$ cat src/rtl/alu_seq_pkg.sv
// Shared encodings for the data-processing sequencer: ALU opcodes, ARM opcodes
// and conditions, FSM state type and opcode classification helpers.
package alu_seq_pkg;

  localparam logic [4:0] ALU_AND  = 5'b00000;
  localparam logic [4:0] ALU_EOR  = 5'b00001;
  localparam logic [4:0] ALU_SUB  = 5'b00010;
  localparam logic [4:0] ALU_RSB  = 5'b00011;
  localparam logic [4:0] ALU_ADD  = 5'b00100;
  localparam logic [4:0] ALU_ADC  = 5'b00101;
  localparam logic [4:0] ALU_SBC  = 5'b00110;
  localparam logic [4:0] ALU_RSC  = 5'b00111;
  localparam logic [4:0] ALU_TST  = 5'b01000;
  localparam logic [4:0] ALU_TEQ  = 5'b01001;
  localparam logic [4:0] ALU_CMP  = 5'b01010;
  localparam logic [4:0] ALU_CMN  = 5'b01011;
  localparam logic [4:0] ALU_ORR  = 5'b01100;
  localparam logic [4:0] ALU_MOV  = 5'b01101;
  localparam logic [4:0] ALU_BIC  = 5'b01110;
  localparam logic [4:0] ALU_MVN  = 5'b01111;
  localparam logic [4:0] ALU_IDLE = 5'b11111;

  localparam logic [3:0] OP_AND = 4'h0;
  localparam logic [3:0] OP_EOR = 4'h1;
  localparam logic [3:0] OP_SUB = 4'h2;
  localparam logic [3:0] OP_RSB = 4'h3;
  localparam logic [3:0] OP_ADD = 4'h4;
  localparam logic [3:0] OP_ADC = 4'h5;
  localparam logic [3:0] OP_SBC = 4'h6;
  localparam logic [3:0] OP_RSC = 4'h7;
  localparam logic [3:0] OP_TST = 4'h8;
  localparam logic [3:0] OP_TEQ = 4'h9;
  localparam logic [3:0] OP_CMP = 4'hA;
  localparam logic [3:0] OP_CMN = 4'hB;
  localparam logic [3:0] OP_ORR = 4'hC;
  localparam logic [3:0] OP_MOV = 4'hD;
  localparam logic [3:0] OP_BIC = 4'hE;
  localparam logic [3:0] OP_MVN = 4'hF;

  localparam logic [3:0] COND_EQ = 4'h0;
  localparam logic [3:0] COND_NE = 4'h1;
  localparam logic [3:0] COND_CS = 4'h2;
  localparam logic [3:0] COND_CC = 4'h3;
  localparam logic [3:0] COND_MI = 4'h4;
  localparam logic [3:0] COND_PL = 4'h5;
  localparam logic [3:0] COND_VS = 4'h6;
  localparam logic [3:0] COND_VC = 4'h7;
  localparam logic [3:0] COND_HI = 4'h8;
  localparam logic [3:0] COND_LS = 4'h9;
  localparam logic [3:0] COND_GE = 4'hA;
  localparam logic [3:0] COND_LT = 4'hB;
  localparam logic [3:0] COND_GT = 4'hC;
  localparam logic [3:0] COND_LE = 4'hD;
  localparam logic [3:0] COND_AL = 4'hE;
  localparam logic [3:0] COND_NV = 4'hF;

  typedef enum logic [1:0] {
    ST_IDLE = 2'd0,
    ST_EXEC = 2'd1,
    ST_MUL  = 2'd2,
    ST_DONE = 2'd3
  } state_t;

  function automatic logic is_arith(input logic [3:0] op);
    case (op)
      OP_SUB, OP_RSB, OP_ADD, OP_ADC, OP_SBC, OP_RSC, OP_CMP, OP_CMN: is_arith = 1'b1;
      default: is_arith = 1'b0;
    endcase
  endfunction

  // TST/TEQ/CMP/CMN: flags only, no register write.
  function automatic logic is_test(input logic [3:0] op);
    is_test = (op[3:2] == 2'b10);
  endfunction

  function automatic logic [4:0] map_op(input logic [3:0] op);
    case (op)
      OP_TST:  map_op = ALU_AND;
      OP_TEQ:  map_op = ALU_EOR;
      OP_CMP:  map_op = ALU_SUB;
      OP_CMN:  map_op = ALU_ADD;
      default: map_op = {1'b0, op};
    endcase
  endfunction

endpackage

$ cat src/rtl/cond_check.sv
// ARM condition-code evaluator; flags are {N,Z,C,V}. The NV encoding never passes.
module cond_check
  import alu_seq_pkg::*;
(
  input  logic [3:0] cond,
  input  logic [3:0] flags,
  output logic       pass
);

  logic n, z, c, v;
  assign {n, z, c, v} = flags;

  always_comb begin
    pass = 1'b0;
    case (cond)
      COND_EQ: pass = z;
      COND_NE: pass = !z;
      COND_CS: pass = c;
      COND_CC: pass = !c;
      COND_MI: pass = n;
      COND_PL: pass = !n;
      COND_VS: pass = v;
      COND_VC: pass = !v;
      COND_HI: pass = c && !z;
      COND_LS: pass = !c || z;
      COND_GE: pass = (n == v);
      COND_LT: pass = (n != v);
      COND_GT: pass = !z && (n == v);
      COND_LE: pass = z || (n != v);
      COND_AL: pass = 1'b1;
      default: pass = 1'b0;
    endcase
  end

endmodule

$ cat src/rtl/alu_dp_sequencer.sv
// Data-processing sequencer owning the NZCV flags and driving a shared ALU.
// Define ALU_SEQ_MUL_EN to build the 32-cycle shift-add MUL path.
module alu_dp_sequencer
  import alu_seq_pkg::*;
#(
  parameter int WIDTH = 32
) (
  input  logic             clk,
  input  logic             reset,
  input  logic             reqValid,
  output logic             reqReady,
  input  logic [3:0]       reqCond,
  input  logic [3:0]       reqOp,
  input  logic             reqS,
  input  logic             reqMul,
  input  logic [WIDTH-1:0] reqA,
  input  logic [WIDTH-1:0] reqB,
  input  logic             reqShC,
  input  logic [3:0]       reqRd,
  output logic [WIDTH-1:0] aluA,
  output logic [WIDTH-1:0] aluB,
  output logic [4:0]       aluOpCode,
  output logic             aluCarryIn,
  input  logic [WIDTH-1:0] aluOut,
  input  logic             aluC,
  input  logic             aluV,
  output logic             respValid,
  input  logic             respReady,
  output logic [WIDTH-1:0] respResult,
  output logic [3:0]       respRd,
  output logic             respWe,
  output logic             respUndef,
  output logic [3:0]       flags,
  output logic [1:0]       dbgState
);

  // Handshakes: a request transfers on a cycle with reqValid && reqReady; a
  // response transfers on respValid && respReady and is held stable until then.

  state_t           state_q;
  logic [3:0]       op_q;
  logic             s_q;
  logic             shc_q;
  logic [WIDTH-1:0] opa_q;   // EXEC: operand A; MUL: accumulator
  logic [WIDTH-1:0] opb_q;   // EXEC: operand B; MUL: shifted multiplicand
  logic [WIDTH-1:0] result_q;
  logic [3:0]       rd_q;
  logic             we_q;
  logic             undef_q;
  logic [3:0]       flags_q;
  logic             cond_pass;
  logic [3:0]       exec_flags;
`ifdef ALU_SEQ_MUL_EN
  logic [WIDTH-1:0] mplier_q;
  logic [4:0]       cnt_q;
`endif

  cond_check u_cond (
    .cond  (reqCond),
    .flags (flags_q),
    .pass  (cond_pass)
  );

  always_comb begin
    aluA      = '0;
    aluB      = '0;
    aluOpCode = ALU_IDLE;
    case (state_q)
      ST_EXEC: begin
        aluA      = opa_q;
        aluB      = opb_q;
        aluOpCode = map_op(op_q);
      end
`ifdef ALU_SEQ_MUL_EN
      ST_MUL: begin
        aluA      = opa_q;
        aluB      = mplier_q[0] ? opb_q : '0;
        aluOpCode = ALU_ADD;
      end
`endif
      default: ;
    endcase
  end

  // Z is derived from the result here; the ALU's own zero output is not trusted.
  always_comb begin
    exec_flags    = flags_q;
    exec_flags[3] = aluOut[WIDTH-1];
    exec_flags[2] = (aluOut == '0);
    if (is_arith(op_q)) begin
      exec_flags[1] = aluC;
      exec_flags[0] = aluV;
    end else begin
      exec_flags[1] = shc_q;
    end
  end

  always_ff @(posedge clk) begin
    if (reset) begin
      state_q  <= ST_IDLE;
      op_q     <= '0;
      s_q      <= 1'b0;
      shc_q    <= 1'b0;
      opa_q    <= '0;
      opb_q    <= '0;
      result_q <= '0;
      rd_q     <= '0;
      we_q     <= 1'b0;
      undef_q  <= 1'b0;
      flags_q  <= '0;
`ifdef ALU_SEQ_MUL_EN
      mplier_q <= '0;
      cnt_q    <= '0;
`endif
    end else begin
      case (state_q)
        ST_IDLE: begin
          if (reqValid) begin
            op_q     <= reqOp;
            s_q      <= reqS;
            shc_q    <= reqShC;
            rd_q     <= reqRd;
            opa_q    <= reqA;
            opb_q    <= reqB;
            result_q <= '0;
            we_q     <= 1'b0;
            undef_q  <= 1'b0;
`ifdef ALU_SEQ_MUL_EN
            mplier_q <= reqB;
            cnt_q    <= '0;
            if (!cond_pass) begin
              state_q <= ST_DONE;
            end else if (reqMul) begin
              opa_q   <= '0;
              opb_q   <= reqA;
              state_q <= ST_MUL;
            end else begin
              state_q <= ST_EXEC;
            end
`else
            if (reqMul) begin
              undef_q <= 1'b1;
              state_q <= ST_DONE;
            end else if (!cond_pass) begin
              state_q <= ST_DONE;
            end else begin
              state_q <= ST_EXEC;
            end
`endif
          end
        end
        ST_EXEC: begin
          result_q <= aluOut;
          we_q     <= !is_test(op_q);
          if (is_test(op_q) || s_q) flags_q <= exec_flags;
          state_q  <= ST_DONE;
        end
`ifdef ALU_SEQ_MUL_EN
        ST_MUL: begin
          opa_q    <= aluOut;
          opb_q    <= opb_q << 1;
          mplier_q <= mplier_q >> 1;
          cnt_q    <= cnt_q + 5'd1;
          if (cnt_q == 5'd31) begin
            result_q <= aluOut;
            we_q     <= 1'b1;
            if (s_q) flags_q[3:2] <= {aluOut[WIDTH-1], (aluOut == '0)};
            state_q  <= ST_DONE;
          end
        end
`endif
        ST_DONE: begin
          if (respReady) state_q <= ST_IDLE;
        end
        default: state_q <= ST_IDLE;
      endcase
    end
  end

  assign reqReady   = (state_q == ST_IDLE);
  assign respValid  = (state_q == ST_DONE);
  assign respResult = result_q;
  assign respRd     = rd_q;
  assign respWe     = we_q;
  assign respUndef  = undef_q;
  assign flags      = flags_q;
  assign aluCarryIn = flags_q[1];
  assign dbgState   = state_q;

endmodule

$ cat config.mk
export PLATFORM = asap7
export DESIGN_NAME = alu_dp_sequencer
export DESIGN_NICKNAME = d
export VERILOG_FILES = /design/src/rtl/alu_seq_pkg.sv /design/src/rtl/cond_check.sv /design/src/rtl/alu_dp_sequencer.sv
export SDC_FILE = /design/constraint.sdc
export NUM_CORES = 1
export LEC_CHECK = 0
export BUFFER_PORTS_ARGS = -buffer_cell BUFx2_ASAP7_75t_R
export CORE_MARGIN = 1.5
export CORE_UTILIZATION = 50
export CORNER = BC
export DETAILED_ROUTE_END_ITERATION = 10
export PLACE_DENSITY_LB_ADDON = 0.08
export SYNTH_ARGS = -nofsm -noshare
export SYNTH_HDL_FRONTEND = slang
export SYNTH_SLANG_ARGS = --single-unit
export TNS_END_PERCENT = 50
$ cat constraint.sdc
# times in ps, capacitances in fF
create_clock -name clk -period 300 [get_ports clk]
set_input_delay 0 -clock clk [delete_from_list [all_inputs] [get_ports clk]]
set_output_delay 0 -clock clk [all_outputs]
set_load 5 [all_outputs]
$ cat asap7_excerpts/config.mk
# Some lines of asap7/config.mk
# The design's config.mk overrides what is set with ?=.
export DONT_USE_CELLS          = *x1p*_ASAP7* *xp*_ASAP7*
export DONT_USE_CELLS          += SDF* ICG*
export IO_PLACER_H             ?= M4
export IO_PLACER_V             ?= M5
export MIN_ROUTING_LAYER       ?= M2
export MIN_CLK_ROUTING_LAYER   ?= M4
export MAX_ROUTING_LAYER       ?= M7
$ cat asap7_excerpts/tech.lef
# Some lines of asap7/lef/asap7_tech_1x_201209.lef
LAYER M1
  TYPE ROUTING ;
  DIRECTION VERTICAL ;
  PITCH 0.036 ;
  WIDTH 0.018 ;
END M1
LAYER M2
  TYPE ROUTING ;
  DIRECTION HORIZONTAL ;
  WIDTH 0.018 ;
  PITCH 0.045 0.036 ;
END M2
LAYER M3
  TYPE ROUTING ;
  DIRECTION VERTICAL ;
  PITCH 0.036 ;
  WIDTH 0.018 ;
END M3
LAYER M4
  TYPE ROUTING ;
  DIRECTION HORIZONTAL ;
  PITCH 0.048 ;
  WIDTH 0.024 ;
END M4
LAYER M5
  TYPE ROUTING ;
  DIRECTION VERTICAL ;
  PITCH 0.048 ;
  WIDTH 0.024 ;
END M5
LAYER M6
  TYPE ROUTING ;
  DIRECTION HORIZONTAL ;
  PITCH 0.064 ;
  WIDTH 0.032 ;
END M6
LAYER M7
  TYPE ROUTING ;
  DIRECTION VERTICAL ;
  PITCH 0.064 ;
  WIDTH 0.032 ;
  TYPE ROUTING ;
  DIRECTION VERTICAL ;
END M7
# Some lines of asap7/lef/asap7sc7p5t_28_R_1x_220121a.lef
SITE asap7sc7p5t
  CLASS CORE ;
  SIZE 0.054 BY 0.270 ;
END asap7sc7p5t
$ cat asap7_excerpts/setRC.tcl
# Some lines of asap7/setRC.tcl
# Resistance in kohm and capacitance in fF, per um of wire. Final timing uses extracted values instead.
set_layer_rc -layer M2 -resistance 4.62311E-02 -capacitance 1.84542E-01
set_layer_rc -layer M3 -resistance 3.63251E-02 -capacitance 1.53955E-01
set_layer_rc -layer M4 -resistance 2.03083E-02 -capacitance 1.89434E-01
set_layer_rc -layer M5 -resistance 1.93005E-02 -capacitance 1.71593E-01
set_layer_rc -layer M6 -resistance 1.18619E-02 -capacitance 1.76146E-01
set_layer_rc -layer M7 -resistance 1.25311E-02 -capacitance 1.47030E-01
set_wire_rc -signal -resistance 3.23151E-02 -capacitance 1.73323E-01
set_wire_rc -clock -resistance 5.13971E-02 -capacitance 1.44549E-01
$ cat asap7_excerpts/cells.lib
/* An excerpt, not the whole library; the values are those that the flow read. It holds, for a
   selection of cell families, the type with the most total area after synthesis. Some cells of the
   worst setup path after synthesis are included. Some of that path's arcs have their delay table,
   with only the index points near the path's slews and loads. Of an arc's conditions, only those
   that set its delay on the path are kept. Units and nominal conditions, the same in each file, are
   given once. Other cells, attributes and tables are omitted. */
/* asap7/lib/NLDM/asap7sc7p5t_OA_RVT_FF_nldm_211120.lib.gz */
library (asap7sc7p5t_OA_RVT_FF_nldm_211120) {
  delay_model : table_lookup;
  capacitive_load_unit (1,ff);
  leakage_power_unit : "1pW";
  time_unit : "1ps";
  voltage_unit : "1V";
  nom_temperature : 0;
  nom_voltage : 0.77;
  operating_conditions (PVT_0P77V_0C) {
    process : 1;
    temperature : 0;
    voltage : 0.77;
  }
  lu_table_template (delay_template_7x7_x1) {
    variable_1 : input_net_transition;
    variable_2 : total_output_net_capacitance;
  }
  cell (OA211x2_ASAP7_75t_R) {
    area : 0.11664;
    leakage_power () {
      value : 109.87;
    }
    pin (Y) {
      direction : output;
      function : "(A1 * B * C) + (A2 * B * C)";
      max_capacitance : 92.16;
      timing () {
        related_pin : "B";
        timing_sense : positive_unate;
        timing_type : combinational;
        when : "(A1 * A2 * C)";
        cell_fall (delay_template_7x7_x1) {
          index_1 ("5, 10");
          index_2 ("1.44, 2.88");
          values ( \
            "25.5709, 28.4498", \
            "27.1545, 30.0301" \
          );
        }
      }
    }
    pin (A1) {
      direction : input;
      capacitance : 0.541166;
      rise_capacitance : 0.536639;
      fall_capacitance : 0.541166;
    }
    pin (A2) {
      direction : input;
      capacitance : 0.570419;
      rise_capacitance : 0.570067;
      fall_capacitance : 0.570419;
    }
    pin (B) {
      direction : input;
      capacitance : 0.437017;
      rise_capacitance : 0.437017;
      fall_capacitance : 0.430291;
    }
    pin (C) {
      direction : input;
      capacitance : 0.447261;
      rise_capacitance : 0.447261;
      fall_capacitance : 0.439142;
    }
  }
  cell (OA33x2_ASAP7_75t_R) {
    area : 0.1458;
    pin (Y) {
      direction : output;
      function : "(A1 * B1) + (A1 * B2) + (A1 * B3) + (A2 * B1) + (A2 * B2) + (A2 * B3) + (A3 * B1) + (A3 * B2) + (A3 * B3)";
      max_capacitance : 92.16;
      timing () {
        related_pin : "A1";
        timing_sense : positive_unate;
        timing_type : combinational;
        when : "(!A2 * !A3 * B1 * B2 * B3)";
        cell_fall (delay_template_7x7_x1) {
          index_1 ("5, 10, 20");
          index_2 ("1.44, 2.88");
          values ( \
            "29.4988, 32.554", \
            "30.4004, 33.4524", \
            "32.0717, 35.1144" \
          );
        }
      }
    }
    pin (A1) {
      direction : input;
      capacitance : 0.578531;
      rise_capacitance : 0.577624;
      fall_capacitance : 0.578531;
    }
    pin (A2) {
      direction : input;
      capacitance : 0.549407;
      rise_capacitance : 0.548142;
      fall_capacitance : 0.549407;
    }
    pin (A3) {
      direction : input;
      capacitance : 0.613542;
      rise_capacitance : 0.613542;
      fall_capacitance : 0.606359;
    }
    pin (B1) {
      direction : input;
      capacitance : 0.612837;
      rise_capacitance : 0.605274;
      fall_capacitance : 0.612837;
    }
    pin (B2) {
      direction : input;
      capacitance : 0.593412;
      rise_capacitance : 0.585787;
      fall_capacitance : 0.593412;
    }
    pin (B3) {
      direction : input;
      capacitance : 0.648884;
      rise_capacitance : 0.648884;
      fall_capacitance : 0.648572;
    }
  }
}
/* asap7/lib/NLDM/asap7sc7p5t_SIMPLE_RVT_FF_nldm_211120.lib.gz */
library (asap7sc7p5t_SIMPLE_RVT_FF_nldm_250407) {
  lu_table_template (delay_template_7x7) {
    variable_1 : input_net_transition;
    variable_2 : total_output_net_capacitance;
  }
  cell (AND2x2_ASAP7_75t_R) {
    area : 0.08748;
    pin (Y) {
      direction : output;
      function : "(A * B)";
      max_capacitance : 92.16;
      timing () {
        related_pin : "A";
        timing_sense : positive_unate;
        timing_type : combinational;
        cell_fall (delay_template_7x7) {
          index_1 ("10, 20, 40");
          index_2 ("1.44, 2.88");
          values ( \
            "16.4898, 18.7461", \
            "19.8157, 22.0731", \
            "25.0816, 27.4386" \
          );
        }
      }
    }
    pin (A) {
      direction : input;
      capacitance : 0.565527;
      rise_capacitance : 0.565527;
      fall_capacitance : 0.554236;
    }
    pin (B) {
      direction : input;
      capacitance : 0.577011;
      rise_capacitance : 0.576139;
      fall_capacitance : 0.577011;
    }
  }
  cell (NAND2x1_ASAP7_75t_R) {
    area : 0.08748;
    cell_leakage_power : 73.0228;
    leakage_power () {
      value : 73.0228;
    }
    pin (Y) {
      direction : output;
      function : "(!A) + (!B)";
      max_capacitance : 46.08;
    }
    pin (A) {
      direction : input;
      capacitance : 1.07898;
      rise_capacitance : 1.07898;
      fall_capacitance : 1.04531;
    }
    pin (B) {
      direction : input;
      capacitance : 1.08055;
      rise_capacitance : 1.07894;
      fall_capacitance : 1.08055;
    }
  }
  cell (OR3x1_ASAP7_75t_R) {
    area : 0.08748;
    pin (Y) {
      direction : output;
      function : "(A) + (B) + (C)";
      max_capacitance : 46.08;
      timing () {
        related_pin : "C";
        timing_sense : positive_unate;
        timing_type : combinational;
        cell_fall (delay_template_7x7) {
          index_1 ("5, 10");
          index_2 ("0.72, 1.44");
          values ( \
            "19.7481, 22.3152", \
            "20.6325, 23.1986" \
          );
        }
      }
    }
    pin (A) {
      direction : input;
      capacitance : 0.653695;
      rise_capacitance : 0.653695;
      fall_capacitance : 0.652467;
    }
    pin (B) {
      direction : input;
      capacitance : 0.613187;
      rise_capacitance : 0.60146;
      fall_capacitance : 0.613187;
    }
    pin (C) {
      direction : input;
      capacitance : 0.646268;
      rise_capacitance : 0.633163;
      fall_capacitance : 0.646268;
    }
  }
  cell (XNOR2x1_ASAP7_75t_R) {
    area : 0.17496;
    pin (Y) {
      direction : output;
      function : "(A * B) + (!A * !B)";
      max_capacitance : 46.08;
      timing () {
        related_pin : "B";
        timing_sense : positive_unate;
        timing_type : combinational;
        when : "A";
        cell_fall (delay_template_7x7) {
          index_1 ("20, 40, 80");
          index_2 ("0.72, 1.44, 2.88");
          values ( \
            "17.4439, 19.1772, 22.3421", \
            "21.6984, 23.4853, 26.6843", \
            "27.6138, 29.4802, 32.7527" \
          );
        }
      }
    }
    pin (A) {
      direction : input;
      capacitance : 1.68122;
      rise_capacitance : 1.63658;
      fall_capacitance : 1.68122;
    }
    pin (B) {
      direction : input;
      capacitance : 1.69924;
      rise_capacitance : 1.68495;
      fall_capacitance : 1.69924;
    }
  }
}
/* asap7/lib/NLDM/asap7sc7p5t_SEQ_RVT_FF_nldm_220123.lib */
library (asap7sc7p5t_SEQ_RVT_FF_nldm_220123) {
  lu_table_template (delay_template_7x7) {
    variable_1 : input_net_transition;
    variable_2 : total_output_net_capacitance;
  }
  cell (DFFHQNx1_ASAP7_75t_R) {
    area : 0.2916;
    leakage_power () {
      value : 150.698;
    }
    pin (QN) {
      direction : output;
      function : "IQN";
      max_capacitance : 46.08;
      timing () {
        related_pin : "CLK";
        timing_sense : non_unate;
        timing_type : rising_edge;
        cell_fall (delay_template_7x7) {
          index_1 ("5, 10, 20");
          index_2 ("2.88, 5.76, 11.52");
          values ( \
            "41.5655, 50.4255, 65.2031", \
            "43.095, 51.954, 66.7169", \
            "45.8049, 54.6668, 69.46" \
          );
        }
      }
    }
    pin (CLK) {
      direction : input;
      capacitance : 0.52201;
      rise_capacitance : 0.517449;
      fall_capacitance : 0.52201;
    }
    pin (D) {
      direction : input;
      capacitance : 0.62135;
      rise_capacitance : 0.62135;
      fall_capacitance : 0.619256;
    }
    ff (IQN,IQNN) {
      clocked_on : "CLK";
      next_state : "!D";
    }
  }
}
# Word level (Yosys, flattened, before mapping)
# Memory sizes are Yosys's and may differ from the RTL's. A register that Yosys moved wholly into a read port is not among the register bits.
# Cells that the tools add are included.
# totals
regBits	114
mem_bits_ro	16
input_bits	117
out_inout_bits	116
wordCells	75
memories	1
# op_classes
eq_ne	25
muxes	18
n_reduce_logical	19
# memory_table
memory	words	width	rd	rd_clocked_by_memory_dff	wr	line	text
(name not given)	16	1	1	1	0	alu_seq_pkg.sv:65	case (op)
# op_table
operator	count
32-bit 2-to-1 mux	3
32-bit one-hot mux with 2 select lines	1
4-bit == test (second input constant)	11
32-bit logical NOT	1
4-bit by 3-bit == test with 1-bit output (second input constant)	4
4-bit one-hot mux with 4 select lines	1
1-bit one-hot mux with 15 select lines	1
4-bit by 2-bit == test with 1-bit output (second input constant)	2
2-bit 2-to-1 mux	4
4-bit 2-to-1 mux	2
2-bit AND reduction	4
2-bit one-hot mux with 3 select lines	1
1-bit logical NOT	5
5-bit 2-to-1 mux	1
2-bit == test (second input constant)	2
4-bit by 1-bit == test with 1-bit output (second input constant)	1
4-bit logical NOT	1
1-bit logical OR	3
1-bit 2-to-1 mux	3
3-bit AND reduction	1
2-bit by 1-bit == test with 1-bit output (second input constant)	1
1-bit logical AND	2
2-bit logical NOT	1
2-bit by 1-bit != test with 1-bit output (second input constant)	1
5 further kinds	5

# Longest topological paths before layout
# logic_depth
word_depth	7
depth_mapped	7
ltp_nobuf	6

# Hierarchy
# A second synthesis with hierarchy kept.
# hier_totals
cells_unflattened	572
hier_area_um2	75.145
# modules_own_cells
module	instances	cells_per_inst	area_per_inst_um2	seq_area_each_um2
alu_dp_sequencer	1	543	72.200	33.534
cond_check	1	29	2.945	0.000

# Worst setup path after synthesis
# No wires, ideal clock.
# synth_path
kind	flip-flop to flip-flop
from	register flags_q[0] (netlist: flags[0])
to	register state_q[1] (netlist: dbgState[1])
setup_time_ps	10.1
arrival_time_ps	162.2
required_ps	289.9
setup_slack_ps	127.7
stages_incl_launch_ff	6
n_path_buf	0
synth_period_minus_slack_ps	172.3
cell_sequence	DFFHQNx1 -> XNOR2x1 -> AND2x2 -> OA33x2 -> OR3x1 -> OA211x2
# synth_between
elab_chain_cells	7
elab_cells_between_ends	10
classes_between	eq/ne: 2; mux: 5; reduce/logical: 3
# synth_rtl
item	line	text
start, declared	alu_dp_sequencer.sv:50	logic [3:0] flags_q;
start signal, assigned	alu_dp_sequencer.sv:155	if (is_test(op_q) || s_q) flags_q <= exec_flags;
1-bit != test / 1-bit == test (equally long branches)	n/a	
1-bit logical OR / 1-bit logical AND (equally long branches)	cond_check.sv:29, cond_check.sv:28	
1-bit one-hot mux with 15 select lines (*)	cond_check.sv:15	case (cond)
2-bit 2-to-1 mux (*)	alu_dp_sequencer.sv:144	end else if (!cond_pass) begin
2-bit 2-to-1 mux (*)	alu_dp_sequencer.sv:141	if (reqMul) begin
2-bit 2-to-1 mux (*)	alu_dp_sequencer.sv:118	if (reqValid) begin
2-bit one-hot mux with 3 select lines (*)	alu_dp_sequencer.sv:116	case (state_q)
end signal, assigned	alu_dp_sequencer.sv:143	state_q <= ST_DONE;
end signal, assigned	alu_dp_sequencer.sv:145	state_q <= ST_DONE;
end signal, assigned	alu_dp_sequencer.sv:147	state_q <= ST_EXEC;
end, declared	alu_dp_sequencer.sv:40	state_t state_q;
# Mark *: on every way between the ends. The rest lies on a longest branch, timed or not. The select of a mux whose other input is x is not followed.
# A chain may end at the register's enable or synchronous reset.

# Final worst setup path
# layout_path
from	register state_q[1] (netlist: dbgState[1])
to	output aluA[20]
# layout_between
elab_chain_cells	2
# layout_rtl
item	line	text
start signal, assigned	alu_dp_sequencer.sv:100	state_q <= ST_IDLE;
start signal, assigned	alu_dp_sequencer.sv:143	
start signal, assigned	alu_dp_sequencer.sv:145	
2-bit by 1-bit == test with 1-bit output	alu_dp_sequencer.sv:68	case (state_q)
32-bit 2-to-1 mux	alu_dp_sequencer.sv:68	
end, declared	alu_dp_sequencer.sv:20	output logic [WIDTH-1:0] aluA,
# No other way between the ends.

# The excerpt's cells in the synthesized netlist
# synth_cells_by_type
cell_type	count	total_area_um2
DFFHQNx1	115	33.534
OA211x2	80	9.331
NAND2x1	76	6.648
AND2x2	38	3.324
OR3x1	5	0.437
XNOR2x1	2	0.350
OA33x2	1	0.146
types not in the excerpt (20)	252	20.981
all cells	569	74.752

# Worst setup path after synthesis, arc by arc
# No wires, ideal clock.
# synth_path_start
kind	flip-flop to flip-flop
launch_clock_arrival_ps	0.0
# synth_path_arcs
cell_type	arc	edges	in_slew_ps	load_cap_fF	cell_delay_ps
DFFHQNx1	CLK to QN	rise to fall	0.0	4.81	46.0
XNOR2x1	B to Y	fall to fall	33.8	2.85	25.3
AND2x2	A to Y	fall to fall	21.4	0.58	18.8
OA33x2	A1 to Y	fall to fall	5.5	0.65	27.9
OR3x1	C to Y	fall to fall	9.9	0.43	19.6
OA211x2	B to Y	fall to fall	7.1	0.62	24.6
# synth_capture
arrival_time_ps	162.2
required_ps	289.9
setup_slack_ps	127.7

==> run summary <==
The H-tree generated during clock tree synthesis spans 4 levels. The flow ran to the end, but the final reports show violations. The worst setup path is captured at an output pin. The maximum fanout count along the critical path is 51. The largest net degree at the start of global routing came out at 69. Derived from the worst setup path, the maximum achievable clock frequency is 3.454 GHz. The required time of the critical path came out at 300 ps. The clock net sink count came out at 115. The placed instances occupy a cell area of 91.56 sq um. The detail-routed net length per standard cell is 2.044 um. The post-synthesis cell type count came out at 27. The area of the core came out at 145.0 sq um.

The iteration count of the initial detailed-routing pass came out at 4. Detailed placement finished with a half-perimeter wire length of 1.407 mm. The final clock skew came out at 2.904 ps.

The delay of the slowest critical-path stage is 37 ps. The total congestion overflow came out at 0. The area of all placed cells without fillers came out at 126.5 sq um.

The die span in y came out at 15.23 um. The number of global-route vias before repair is 6731. The number of remaining DRC errors is 0. Total power for the finished layout comes to 2.071 mW. Each instance of the synthesized netlist takes up on average 0.1314 sq um. The net count of the mapped netlist came out at 686. Setup violations remaining at the end of the flow were counted as 0. Clock tree synthesis inserted a total of 17 buffers. The part of the Yosys area used for sequential elements came out at 44.86%. The clock insertion delay at the later pin of the skew report is 60 ps. During placement, the flow inserted port buffers numbering 232. The floorplan has 44 rows. The layout overhead on the synthesized area is 69.16%.

The worst pin sits at a relative slew slack of 46.62%. The total detailed-routing wirelength came out at 2.596 mm. The residual antenna-violating net count after detailed routing is 0. The routed via count divided by cell count is 6.503. The worst-case clock buffer depth came out at 2.

The number of buffers and inverters on the critical path is 4. The register bit count reported by yosys is 115. The type of the worst setup path is flip-flop to output pin. The weighted congestion reported at the end of routability-driven placement is 0.5748.

The post-CTS setup buffer count is 0. The all-layer global routing usage came out at 10.70%. The power per cell area is 16380 mW/mm^2. The synthesized netlist cell count came out at 569. The final reports fail on negative hold slack. The number of top-level pins came out at 233. The wire length of the first global-routing pass came out at 3.197 mm.

The signal on the critical path passes through BUFx4 -> AND2x4 -> INVx3 -> BUFx10 -> NOR2x1 -> BUFx2. Of the cells placed in the final design, the portion with a size suffix greater than 1 is 67.01%. The critical path data arrival time is 290 ps. At the pin with the least slew margin, the transition time is 170.8 ps. The root buffer cell chosen for the clock tree is BUFx4_ASAP7_75t_R. At the end of the flow the core is filled with cells to 87.22%. Across the VDD grid, the largest voltage drop is 6.652 mV. The hold slack is -2.308 ps. The die span in x is 15.23 um. The routed design could run at a clock period as short as 289.6 ps.

After clock tree synthesis, the clock-pin slew on the worst setup and hold paths is 11 ps. The tightest min-delay check is of the input port to flip-flop type. The number of max-slew violations in the final report is 0. Detailed routing inserted a total of 8259 vias. The full die area is 231.9 sq um. The number of failing hold endpoints at the final stage came out at 24.

The starting density of the core is 51.56%. Across the run, the number of max-cap violations was 0. In this design, the largest share of critical-path delay is due to buffers and inverters. The final critical-path share of the clock period is 96.52%. The synthesized area came out at 74.75 sq um. The TritonCTS clock tree is done.

The post-layout net count came out at 1287. For this block, the initial DRC count from the detailed router was 219. The leakage power is 79.44 nW. The standard cell with the maximum stage delay on the critical path is BUFx4_ASAP7_75t_R. The number of antenna diodes in the final layout is 0. For this run, the number of Yosys warnings is 1. STA classifies the critical path startpoint as a flip-flop.
## state kept, by name (all words and copies together), names as in the netlist, 2 cells and up, named ones only
| register | cells |
|---|---|
| opb_q | 32 |
| flags | 4 |
| dbgState | 2 |
| opa_q | 32 |
| respRd | 4 |
| op_q | 4 |
| respResult | 32 |
## area by class of cell
cell class	count	area [sq um]
inverter	56	2.522
sequential	115	33.53
fill	510	18.53
tap	88	2.566
timing repair buffer	631	46.63
clock inverter	2	0.1458
clock buffer	29	6.299
multi-input combinational	349	34.76
## per-layer routing
layer / up-vias / wire [um] / global-route usage (%)
M5: 2 / 155 / 4.856
M6: 0 / 0 / 0
M3: 708 / 1315 / 20.87
M4: 168 / 322 / 4.977
M2: 4237 / 802 / 21.73
M7: - / 0 / 0
M1: 3144 / - / -
## kinds of logic (layout without fill, tap and decap cells)
logic type | Yosys count | in the layout | share of synthesized area, %
xor gates and xnor gates | 2 | 2 | 0.4681
AOI/OAI and AO/OA | 136 | 136 | 20.79
and+or+nand+nor | 211 | 211 | 25.24
DFF | 115 | 115 | 44.86
buffers and inverters | 105 | 718 | 8.641
## power breakdown
part	switching, mW	internal, mW
combinational	0.251	0.274
sequential	0.0426	0.658
clock	0.250	0.596
## what timing repair did
action                     4_1_cts  5_1_grt
setup endpoints to repair        0       25
hold endpoints to repair       114      114
hold buffers                   177      212
resized for setup                0        4
## through the flow
stage | setup slack, ps | setup TNS [ps] | hold WS [ps] | std cells
floorplan | 127.7 | 0 | -4.633 | 569
global placement | 74.34 | 0 | 10.61 | 850
detailed placement | 70.14 | 0 | 10.71 | 850
CTS | 5.490 | 0 | -40.68 | 1058
global route | -2.862 | -3.426 | -4.629 | 1270
finish | 10.44 | 0 | -2.308 | 1270
## cell usage after synthesis, drive strengths merged
cell type | n | area [sq um]
DFFHQN | 115 | 33.53
OA211 | 80 | 9.331
NAND2 | 77 | 6.794
NOR2 | 67 | 5.861
INV | 56 | 2.493
BUF | 49 | 3.966
AND2 | 39 | 3.470
AO32 | 33 | 3.849
AO21 | 12 | 1.050
AND3 | 7 | 0.6124
OR4 | 7 | 0.7144
OR3 | 5 | 0.4374
OA21 | 4 | 0.4082
OAI21 | 4 | 0.4666
OR5 | 4 | 0.4666
AND4 | 3 | 0.3062
XNOR2 | 2 | 0.3499
AND5 | 1 | 0.1166
AOI211 | 1 | 0.1750
AOI21 | 1 | 0.1166
OA33 | 1 | 0.1458
OR2 | 1 | 0.08748
## worst reg2reg max path: stages (launching register included)
cell	delay, ps
DFFHQNx1_ASAP7_75t_R	48
AND2x2_ASAP7_75t_R	33
NAND2x2_ASAP7_75t_R	56
BUFx6f_ASAP7_75t_R	41
NAND2x1_ASAP7_75t_R	15
OA211x2_ASAP7_75t_R	27
BUFx2_ASAP7_75t_R	15
## final timing paths
check                   start       end  slack, ps  cells after the start
hold reg to reg     flip-flop  flags[0]         51                      2
hold / removal        reqB[4]  opb_q[4]         -2                      5
setup / recovery  dbgState[1]  aluA[20]         10                      6
setup reg to reg  dbgState[0]  opa_q[9]         60                      6
## cells in the final DEF (no fill, tap or decap), types with 2 or more instances in the layout
cell	count
OA21x2_ASAP7_75t_R	4
INVx3_ASAP7_75t_R	3
BUFx10_ASAP7_75t_R	17
AO21x1_ASAP7_75t_R	12
INVx2_ASAP7_75t_R	3
NOR2x1_ASAP7_75t_R	67
OR5x1_ASAP7_75t_R	4
XNOR2x1_ASAP7_75t_R	2
AND4x1_ASAP7_75t_R	3
DFFHQNx1_ASAP7_75t_R	115
OAI21x1_ASAP7_75t_R	4
BUFx12_ASAP7_75t_R	8
BUFx2_ASAP7_75t_R	622
OR4x1_ASAP7_75t_R	7
BUFx6f_ASAP7_75t_R	6
OA211x2_ASAP7_75t_R	80
BUFx4_ASAP7_75t_R	2
BUFx3_ASAP7_75t_R	2
NAND2x1_ASAP7_75t_R	76
INVx1_ASAP7_75t_R	52
AO32x1_ASAP7_75t_R	33
OR3x1_ASAP7_75t_R	5
AND2x2_ASAP7_75t_R	38
BUFx24_ASAP7_75t_R	2
AND3x1_ASAP7_75t_R	7
Power figures use the tool's default switching activity.
